## src/rtl/sawtooth_wave_gen.sv

```systemverilog
// sawtooth_wave_gen: phase-accumulator sawtooth/triangle generator with
// elaboration-time slope tables and config applied only at period boundaries.
module sawtooth_wave_gen #(
    parameter int PHASE_W = 24,
    parameter int ADDR_W  = 10,
    parameter int DATA_W  = 16,
    parameter int FRAC_W  = 16
) (
    input  logic               i_clk,
    input  logic               i_rst_n,
    input  logic               i_en,
    input  logic               i_sync,
    input  logic               i_load,
    input  logic [PHASE_W-1:0] i_fcw,
    input  logic [3:0]         i_sel,
    output logic [DATA_W-1:0]  o_data,
    output logic               o_valid,
    output logic               o_wrap,
    output logic               o_pending
);
    localparam int N  = 2**ADDR_W;
    localparam int SW = DATA_W + FRAC_W;
    localparam int LW = ADDR_W + 1;
    localparam int PW = ADDR_W + DATA_W + FRAC_W;
    localparam logic [DATA_W-1:0] MAX = '1;

    function automatic longint lim(input int s);
        return longint'(s) * N / 10;
    endfunction

    function automatic logic [11*SW-1:0] slopes(input logic up);
        logic [11*SW-1:0] t;
        longint c;
        t = '0;
        for (int s = 1; s <= 10; s++) begin
            c = up ? lim(s) : longint'(N) - lim(s);
            if (c != 0) t[s*SW +: SW] = SW'((longint'(MAX) << FRAC_W) / c);
        end
        return t;
    endfunction

    function automatic logic [11*LW-1:0] lens();
        logic [11*LW-1:0] t;
        t = '0;
        for (int s = 1; s <= 10; s++) t[s*LW +: LW] = LW'(lim(s));
        return t;
    endfunction

    localparam logic [11*SW-1:0] RUP_T = slopes(1'b1);
    localparam logic [11*SW-1:0] RDN_T = slopes(1'b0);
    localparam logic [11*LW-1:0] LEN_T = lens();

    typedef enum logic [1:0] {SEG_UP, SEG_DN, SEG_OFF} seg_t;

    logic [PHASE_W-1:0] acc, fcw_act, pend_fcw;
    logic [3:0]         sel_act, pend_sel, sel_in;
    logic               wrap_q, apply, s1_valid, s1_wrap;
    logic [PHASE_W:0]   sum;
    logic [ADDR_W-1:0]  p;
    logic [LW-1:0]      len;
    seg_t               seg, s1_seg;
    logic [PW-1:0]      prod, s1_prod;
    logic [PW-FRAC_W-1:0] shifted;
    logic [DATA_W-1:0]  sat;

    always_comb begin
        sum     = {1'b0, acc} + {1'b0, fcw_act};
        apply   = (i_en & sum[PHASE_W]) | i_sync | (sel_act == '0);
        sel_in  = i_sel > 4'd10 ? 4'd0 : i_sel;
        p       = acc[PHASE_W-1 -: ADDR_W];
        len     = LEN_T[int'(sel_act)*LW +: LW];
        seg     = sel_act == '0 ? SEG_OFF : ({1'b0, p} < len ? SEG_UP : SEG_DN);
        prod    = seg == SEG_UP ? PW'(p) * PW'(RUP_T[int'(sel_act)*SW +: SW])
                                : PW'(N - int'(p)) * PW'(RDN_T[int'(sel_act)*SW +: SW]);
        shifted = s1_prod[PW-1:FRAC_W];
        sat     = |shifted[PW-FRAC_W-1:DATA_W] ? MAX : shifted[DATA_W-1:0];
    end

    // sync outranks both the phase add and wrap; its next sample is a period start
    always_ff @(posedge i_clk or negedge i_rst_n) begin
        if (!i_rst_n) begin
            acc       <= '0;
            wrap_q    <= 1'b0;
            fcw_act   <= '0;
            sel_act   <= '0;
            pend_fcw  <= '0;
            pend_sel  <= '0;
            o_pending <= 1'b0;
            s1_seg    <= SEG_OFF;
            s1_prod   <= '0;
            s1_valid  <= 1'b0;
            s1_wrap   <= 1'b0;
            o_data    <= '0;
            o_valid   <= 1'b0;
            o_wrap    <= 1'b0;
        end else begin
            if (i_sync) begin
                acc    <= '0;
                wrap_q <= 1'b1;
            end else if (i_en) begin
                acc    <= sum[PHASE_W-1:0];
                wrap_q <= sum[PHASE_W];
            end
            if (i_load && apply) begin
                fcw_act   <= i_fcw;
                sel_act   <= sel_in;
                o_pending <= 1'b0;
            end else if (i_load) begin
                pend_fcw  <= i_fcw;
                pend_sel  <= sel_in;
                o_pending <= 1'b1;
            end else if (o_pending && apply) begin
                fcw_act   <= pend_fcw;
                sel_act   <= pend_sel;
                o_pending <= 1'b0;
            end
            s1_seg   <= seg;
            s1_prod  <= prod;
            s1_valid <= i_en;
            s1_wrap  <= i_en & wrap_q;
            if (s1_valid) o_data <= s1_seg == SEG_OFF ? '0 : sat;
            o_valid  <= s1_valid;
            o_wrap   <= s1_wrap;
        end
    end
endmodule

```

## config.mk

```make
export PLATFORM = ihp-sg13g2
export DESIGN_NAME = sawtooth_wave_gen
export DESIGN_NICKNAME = d
export VERILOG_FILES = /design/src/rtl/sawtooth_wave_gen.sv
export SDC_FILE = /design/constraint.sdc
export NUM_CORES = 1
export LEC_CHECK = 0
export BUFFER_PORTS_ARGS = -buffer_cell sg13g2_buf_1
export CELL_PAD_IN_SITES_DETAIL_PLACEMENT = 0
export CELL_PAD_IN_SITES_GLOBAL_PLACEMENT = 1
export CORE_UTILIZATION = 46
export CTS_CLUSTER_SIZE = 5
export DETAILED_ROUTE_END_ITERATION = 10
export GPL_ROUTABILITY_DRIVEN = 0
export GPL_TIMING_DRIVEN = 0
export PLACE_DENSITY_LB_ADDON = 0.1
export SLEW_MARGIN = 20
export SYNTH_ARGS = -nofsm -noshare
export SYNTH_HDL_FRONTEND = slang
export SYNTH_SLANG_ARGS = --single-unit
```

## constraint.sdc

```tcl
create_clock -name i_clk -period 3.5 [get_ports i_clk]
set_input_delay 0.175 -clock i_clk [delete_from_list [all_inputs] [get_ports i_clk]]
set_output_delay 0.175 -clock i_clk [all_outputs]
set_load 0.01 [all_outputs]
```

# ---- After elaboration in Yosys (flattened, before gate mapping)
# Index checks and enable logic that the tools add are counted.
dict set report classes {
  n_addsub 2
  mul 3
  n_lt_le_gt_ge 2
  n_eq_ne 2
  n_shift 3
  mux 19
  bitwise_logic 5
  n_reduce_logical 10
}
# cell count
set op_table {}
lappend op_table {{indexed part select 352 x 10 -> 32 bit (first input constant)} 2}
lappend op_table {{indexed part select 121 x 9 -> 11 bit (first input constant)} 1}
lappend op_table {{2-to-1 mux 24 bit} 5}
lappend op_table {{multiplier 10 x 32 -> 42 bit} 1}
lappend op_table {{multiplier 12 x 33 -> 42 bit} 1}
lappend op_table {{2-to-1 mux 42 bit} 1}
lappend op_table {{2-to-1 mux 16 bit} 2}
lappend op_table {{adder 24 x 24 -> 25 bit} 1}
lappend op_table {{2-to-1 mux 4 bit} 4}
lappend op_table {{subtractor 11 x 10 -> 12 bit (first input constant)} 1}
lappend op_table {{less-than comparator 10 x 11 -> 1 bit} 1}
lappend op_table {{OR reduction 10 bit} 1}
lappend op_table {{multiplier 4 x 4 -> 8 bit (second input constant)} 1}
lappend op_table {{2-to-1 mux 1 bit} 6}
lappend op_table {{greater-than comparator 4 bit (second input constant)} 1}
lappend op_table {{zero test 4 bit} 1}
lappend op_table {{AND reduction 2 bit} 2}
lappend op_table {{nonzero test 2 bit} 2}
lappend op_table {{nonzero test 3 bit} 1}
lappend op_table {{bitwise AND 1 bit} 2}
lappend op_table {{equality test 2 bit (second input constant)} 1}
lappend op_table {{logical AND 1 bit} 2}
lappend op_table {{zero test 2 bit} 1}
lappend op_table {{2-to-1 mux 2 bit} 1}
lappend op_table {{other kinds (3)} 4}
dict set report word_totals {
  regBits 146
  out_inout_bits 19
}

# ---- Logic depth before layout (Yosys ltp)
# Gate-level depths: netlist of run 1.
dict set report depth {
  depth_word 8
  mapped_depth 34
  ltp_nobuf 25
}

# ---- Worst setup path before layout of run 1
# No wires, ideal clock.
dict set report synth_path {
  path_kind {flip-flop to flip-flop}
  from {register acc[17]}
  to {register s1_prod[26]}
  setup_time_ns 0.122
  arrival_time_ns 3.526
  required_ns 3.378
  setup_slack_ns -0.147
  path_stages_with_launch 32
  period_less_slack_ns 3.647
  cell_sequence {dfrbpq_1 > buf_8 > or4_1 > buf_8 > nor3_1 > buf_4 > xnor2_1 > buf_4 > a22oi_1 > nor4_2 > nor2_1 > buf_2 > buf_4 > and4_1 > mux2_1 > nor4_2 > xor2_1 > o21ai_1 > and2_1 > buf_2 > a21o_1 > a221oi_1 > and3_1 > o21ai_1 > a21o_2 > buf_8 > a21oi_2 > a21o_1 > a21oi_2 > nand2b_1 > xor2_1 > mux2_1}
}
dict set report synth_via {
  elab_chain_len 5
}
# element line_no
set synth_rtl {}
lappend synth_rtl {{start, declared} 55} ;# logic [PHASE_W-1:0] acc, fcw_act, pend_fcw;
lappend synth_rtl {{start signal, assigned} 101} ;# acc <= sum[PHASE_W-1:0];
lappend synth_rtl {{branches (longest 4 deep; another with multiplier 12 x 33 -> 42 bit)} -}
lappend synth_rtl {{2-to-1 mux 42 bit *} 73} ;# prod = seg == SEG_UP ? PW'(p) * PW'(RUP_T[int'(sel_act)*SW +: SW])
lappend synth_rtl {{named net prod[26]} 62} ;# logic [PW-1:0] prod, s1_prod;
lappend synth_rtl {{end signal, assigned} 118} ;# s1_prod <= prod;
lappend synth_rtl {{end, declared} 62}
# Mark *: on every way through the listed nets, which the timed path passes.
# A chain may end at the register's enable or synchronous reset.

# ---- Final worst setup path of run 1
dict set report layout_path {
  from {register acc[15]}
  to {register s1_prod[22]}
}
# The elaborated chain is that of the path after synthesis.

==> summary.md, run 1 <==
| Metric | Value |
|---|---|
| Crit start category | register |
| Core ar. | 125000 µm² |
| Cell area after synthesis | 58500 µm² |
| Synthesized net count | 5320 |
| Clk buf depth | 3 |
| WL Metal3 | 98.9 mm |
| I/O Pins | 52 |
| Count of cell types in the netlist | 41 |
| Fin Setup TNS | -43.81 ns |
| Fin cells | 6523 |
| Number of well taps | 0 |
| DP HPWL | 203 mm |
| Final Cell Area | 78700 µm² |
| Max Fclk | 217 MHz |
| Max-fanout violation count | 1 |
| Worst r2r dst | s1_prod[22] |
| Slowest cell on crit path | xnor2_1 |
| RSZ-0062 raised after global routing | true |
| Hold Crit Class | in2reg |
| Largest net degree at the start of global routing | 17 |
| Most common library cell in the layout ignoring fill and taps | buf_1 |
| WP buf/inv | 12 |
| Placed Area | 61300 µm² |
| Max incr delay on CP | 0.27 ns |
| PortBufs | 49 |
| Maxcap violations | 0 |
| Synth Warn # | 1 |
| Worst R2R Path Depth | 32 |
| First-pass GRT wire length | 359 mm |
| Placed cells | 5665 |
| Crit-path leading delay family | buffers and inverters |
| Metal4 WL post-DR | 47.7 mm |
| Worst r2r src | acc[15] |
| Max Slew Vio Count | 0 |
| Antenna violations before repair | 0 |
| Synth Instances | 5287 |
| CTS tree | built |
| Min-Delay Path Depth | 2 |
| Via density | 7.29 |
| WP data arrival | 4.80 ns |
| Slew HR | 77.9% |
| Final Hold Vio Count | 0 |
| Antenna-violating nets left | 0 |
| Mapped Avg Cell Area | 11.1 µm² |
| Failing checks | DRC, fanout limit, setup timing |
| TritonCTS Sinks | 120 |
| CTS clk-pin slew, worst paths | 0.02 ns |
| WL per Instance | 40.6 µm |
| Hold Startpoint | i_fcw[7] |
| CP Class | reg2reg |
| Flops & latches, synth | 120 |
| Status | complete, but fails checks |
| Min cycle time layout | 4.60 ns |
| Root Driver | buf_16 |
| Final WS setup | -1.10 ns |
| Insertion delay to the later sink of the worst-skew pair | 0.43 ns |
| H-tree depth | 5 |
| GRT Util Overall | 21.4% |
| Die area | 153000 µm² |
| CTS Buf Count | 49 |
| Chip Height | 392 µm |
| Drt drc | 104 |
| Worst-Margin Slew | 0.555 ns |
| Period utilization | 132% |
| DRT Metal2 WL | 95.3 mm |
| DR vias | 47600 |
| Worst EP required | 3.70 ns |
| Vias in the first global route | 42900 |
| Final #Nets | 6550 |
| Row count | 93 |
| Antenna Cells | 0 |
| Leading cell types in the layout, fill and taps excluded | 995 x buf_1, 597 x o21ai_1, 529 x nand2_1 |
| Area Growth Syn to Fin | 34.4% |
| Sequential share of the synthesized area | 10.0% |
| Max Clock Skew | 0.120 ns |
| Setup crit end kind | register |
| WHS Endpoint | pend_fcw[7] |
| Commonest register cell after synthesis | dfrbpq_1 |
| Final setup vio count | 76 |
| Drt pass-1 iters | 11 |
| Initial Utilization | 46.7% |
| Reg-to-reg slack, setup | -1.10 ns |
| Grt total ovfl | 0 |
| Chip width | 392 µm |
| Crit-path max FO | 8 |
| Layout cell share with drive strength beyond 1 | 19.3% |
| DR iter-0 viols | 6988 |
| Total length of routed wires | 265 mm |
-- per-stage QoR --
| step | utilization [%] | hold WS [ns] | worst slack [ns] |
|---|---|---|---|
| finish | 62.8 | 0.0151 | -1.10 |
| global route | 62.8 | -0.00979 | -1.21 |
| global placement | 47.0 | 0.184 | -1.44 |
| detailed placement | 48.9 | 0.189 | -3.92 |
| floorplan | - | 0.184 | -0.121 |
| CTS | 60.5 | 0.0196 | -0.889 |
-- worst reg2reg max path, delay by kind of cell, from the launching register on --
kind | cells | stage delay (ns)
muxes | 2 | 0.34
and+or+nand+nor | 5 | 0.48
DFF | 1 | 0.18
xor gates and xnor gates | 2 | 0.44
AOI/OAI and AO/OA | 11 | 1.14
buffers and inverters | 12 | 1.85
-- final cells by class --
type | instances | area [µm²]
Buffer | 664 | 9480
Timing Repair Buffer | 1220 | 14900
Clock buffer | 49 | 2220
Sequential cell | 120 | 5890
Clock inverter | 8 | 43.5
Fill cell | 6853 | 46500
Multi-Input combinational cell | 4314 | 45200
Inverter | 148 | 867
-- flip-flops by register name, indices dropped and copies added, names as in the netlist, 2 cells and up --
register / flops
acc: 24
pend_fcw: 24
sel_act: 4
pend_sel: 4
o_data: 16
s1_seg: 2
fcw_act: 24
s1_prod: 16
-- per-layer routing --
layer,vias up,share of wire [%],GRT usage (%)
Metal1,20500,-,-
Metal2,20900,36,42.6
Metal3,4469,37,31.8
Metal4,1716,18,8.51
Metal5,-,8.7,4.06
-- what timing repair did --
action                                  in CTS  in global routing
endpoints found under the hold margin       39                  0
gates resized for setup                   1064                251
setup buffers                              653                227
hold buffers                                27                  0
endpoints found under the setup margin      84                 79
pin swaps                                  476                356
-- cell usage after synthesis (all sizes together), types with 130 or more instances --
| cell | count | area [µm²] |
|---|---|---|
| a22oi | 223 | 2420 |
| nand2 | 584 | 4270 |
| nand2b | 130 | 1180 |
| xnor2 | 467 | 6780 |
| o21ai | 597 | 5420 |
| inv | 148 | 826 |
| buf | 705 | 7760 |
| nand3 | 205 | 1860 |
| a21oi | 424 | 3990 |
| nor2 | 542 | 3990 |
| nor3 | 140 | 1350 |
| xor2 | 192 | 2790 |
-- how the worst max path moves through the flow --
stage,slack (ns),depth (start not counted),startpoint,endpoint
6_report,-1.10,32,acc[15],s1_prod[22]
5_1_grt,-1.21,39,sel_act[1],s1_prod[22]
3_5_place_dp,-3.92,34,acc[14],s1_prod[22]
2_1_floorplan,-0.12,30,acc[16],s1_prod[26]
4_1_cts,-0.89,37,sel_act[2],s1_prod[26]
3_3_place_gp,-1.44,28,acc[15],s1_prod[18]
-- kinds of logic (layout without fill, tap and decap cells) --
kind of cell	Yosys count	in the layout	synth area share [%]
multiplexers	83	83	2.57
AO/OA/AOI/OAI	1480	1480	25.7
AND/OR/NAND/NOR	2092	2092	30.7
buffers and inverters	853	2089	14.7
flip-flops	120	120	10.0
XOR/XNOR	659	659	16.3
Power of run 1 is not shown: default switching activity piles up to over one toggle a cycle in this logic, so the estimate is an artifact.
==> inputs of run 2 (changes only) <==
- CORE_UTILIZATION: 46 -> 45
==> run 2 against run 1 <==
  * The run ends with fanout limit, setup timing unresolved
  * Flip-flop and latch count is the same
  * Core utilization down 3.5 points
  * Die area increased by 2.0%
  * Sequential share of layout area increased by 0.19 points
  * Register-to-register slack better by 0.15 ns
  * Critical path type unchanged
  * Largest cell class unchanged
==> summary.md, run 2 (same netlist as run 1, synthesis figures left out) <==
| Metric | Value |
|---|---|
| Insertion delay to the later sink of the worst-skew pair | 0.32 ns (-0.11 ns) |
| Slew HR | 75.0% (-2.8 points) |
| Max incr delay on CP | 0.24 ns (-0.03 ns) |
| Die area | 157000 µm² (+2.0%) |
| Core ar. | 129000 µm² (+3.3%) |
| GRT Util Overall | 20.9% (-0.48 points) |
| Max-fanout violation count | 1 (unchanged) |
| Core Util, Final | 59.3% (-3.5 points) |
| I/O Pins | 52 (unchanged) |
| CP Class | reg2reg |
| Vias in the first global route | 42300 (-1.5%) |
| First-pass GRT wire length | 355 mm (-0.94%) |
| Period utilization | 127% (-4.4 points) |
| Antenna-violating nets left | 0 (unchanged) |
| Initial Utilization | 45.3% (-1.5 points) |
| Final Cell Area | 76700 µm² (-2.5%) |
| Antenna violations before repair | 0 (unchanged) |
| Fin cells | 6424 (-1.5%) |
| Max Slew Vio Count | 0 (unchanged) |
| Maxcap violations | 0 (unchanged) |
| CTS Buf Count | 49 (unchanged) |
| Number of well taps | 0 (unchanged) |
| Crit start category | register |
| Biggest regs | acc x24, fcw_act x24, pend_fcw x24 |
| Drt pass-1 iters | 10 (-1) |
| Worst EP required | 3.65 ns (-0.05 ns) |
| Crit-path max FO | 8 (unchanged) |
| Layout cell share with drive strength beyond 1 | 19.4% (+0.034 points) |
| Fillers | 7446 (+8.7%) |
| Metal4 WL post-DR | 47.6 mm (-0.23%) |
| Reg-to-reg slack, setup | -0.95 ns (+0.15 ns) |
| DRT Metal2 WL | 94.8 mm (-0.50%) |
| Worst r2r dst | s1_prod[25] |
| CTS tree | built |
| CP dominant cell by count | buf_2 |
| Failing checks | fanout limit, setup timing |
| CP endpoint | s1_prod[25] |
| H-tree depth | 5 (unchanged) |
| WP depth | 30 (-6.3%) |
| Max Fclk | 225 MHz (+3.5%) |
| Via density | 7.25 (-0.60%) |
| WL per Instance | 41.1 µm (+1.0%) |
| Root Driver | buf_16 |
| Final Hold Vio Count | 0 (unchanged) |
| Crit-path leading delay family | buffers and inverters |
| Chip width | 396 µm (+1.0%) |
| Antenna Cells | 0 (unchanged) |
| Final #Nets | 6451 (-1.5%) |
| Total length of routed wires | 264 mm (-0.49%) |
| WP buf/inv | 12 (unchanged) |
| CTS clk-pin slew, worst paths | 0.02 ns (about the same) |
| DR iter-0 viols | 6382 (-8.7%) |
| Worst-Margin Slew | 0.626 ns (+0.0714 ns) |
| Most common library cell in the layout ignoring fill and taps | buf_1 |
| Largest net degree at the start of global routing | 17 (unchanged) |
| Slowest cell on crit path | buf_2 |
| Max layer used | Metal5 |
| Min cycle time layout | 4.45 ns (-0.154 ns) |
| Status | complete, but fails checks |
| Leading cell types in the layout, fill and taps excluded | 905 x buf_1, 597 x o21ai_1, 524 x nand2_1 |
| RSZ-0062 raised after global routing | true |
| Worst Setup SP | acc[23] |
| PortBufs | 49 (unchanged) |
| Drt drc | 0 (-100%) |
| Register area | 5890 µm² (about the same) |
| Final setup vio count | 74 (-2.6%) |
| Hold Crit Class | in2reg |
| Placed cells | 5665 (unchanged) |
| Worst r2r src | acc[23] |
| Final WS setup | -0.950 ns (+0.154 ns) |
| Worst R2R Path Depth | 30 (-6.3%) |
| Chip Height | 396 µm (+1.0%) |
| DR vias | 46600 (-2.1%) |
| Row count | 95 (+2.2%) |
| Max Clock Skew | 0.0198 ns (-0.101 ns) |
| WP data arrival | 4.60 ns (-0.20 ns) |
| Clk buf depth | 3 (unchanged) |
| Area Growth Syn to Fin | 31.0% |
| TritonCTS Sinks | 120 (unchanged) |
| Grt total ovfl | 0 (unchanged) |
| DP HPWL | 205 mm (+0.87%) |
| WL Metal3 | 102 mm (+3.0%) |
| Setup crit end kind | register |
| Placed Area | 61300 µm² (unchanged) |
| Footprint of the multi-input gates | 45200 µm² (about the same) |
-- run 2: cell count changes in the layout (fill, tap and decap cells not counted), moves of 3 or more --
cell,before,now
buf_16,175,152
nor2_2,77,65
buf_4,205,235
buf_2,308,331
dlygate4sd3_1,27,24
nand2_2,55,60
nand2_1,529,524
buf_1,995,905
buf_8,223,187
nor2_1,465,477
-- run 2: final cells by class --
class	count	share of cell area (%)
clock buffer	49	2.90
sequential	120	7.68
multi-input combinational	4314	58.9
inverter	148	1.14
buffer	668	12.0
clock inverter	8	0.0568
timing repair buffer	1117	17.3
-- run 2: worst reg2reg max path, delay by kind of cell (launching register included) --
kind / cells / stage delay, ns
buf+inv: 12 / 1.87
simple gates: 9 / 1.08
xor+xnor: 5 / 0.70
compound gates: 4 / 0.48
flops: 1 / 0.16
-- run 2: how the worst min path moves through the flow --
stage / from / cells past startpoint / endpoint
after floorplan: s1_wrap / 0 / o_wrap
after global placement: s1_wrap / 0 / o_wrap
after detailed placement: s1_wrap / 0 / o_wrap
after CTS: i_sel[3] / 3 / pend_sel[3]
after global routing: i_en / 1 / s1_valid
final: i_fcw[6] / 2 / pend_fcw[6]
-- run 2: stage by stage --
stage	hold slack, ns	setup WS (ns)	TNS [ns]
2_1_floorplan	0.184	-0.121	-0.206
3_3_place_gp	0.184	-1.42	-57.37
3_5_place_dp	0.186	-3.94	-262.84
4_1_cts	0.000459	-0.916	-23.20
5_1_grt	0.0386	-1.20	-44.86
6_report	0.0787	-0.950	-30.08
-- run 2: repair_timing --
action / in CTS / in global routing
gates resized for setup: 948 / 269
hold buffers: 24 / 0
hold endpoints to repair: 33 / 0
setup buffers: 532 / 228
setup endpoints to repair: 84 / 78
pin swaps: 414 / 381
-- run 2: layer usage --
metal / vias up / track usage [%]
Metal5: - / 3.68
Metal4: 1439 / 7.81
Metal3: 4451 / 31.8
Metal2: 20400 / 41.5
Metal1: 20200 / -
Power of run 2 is left out for the same reason.
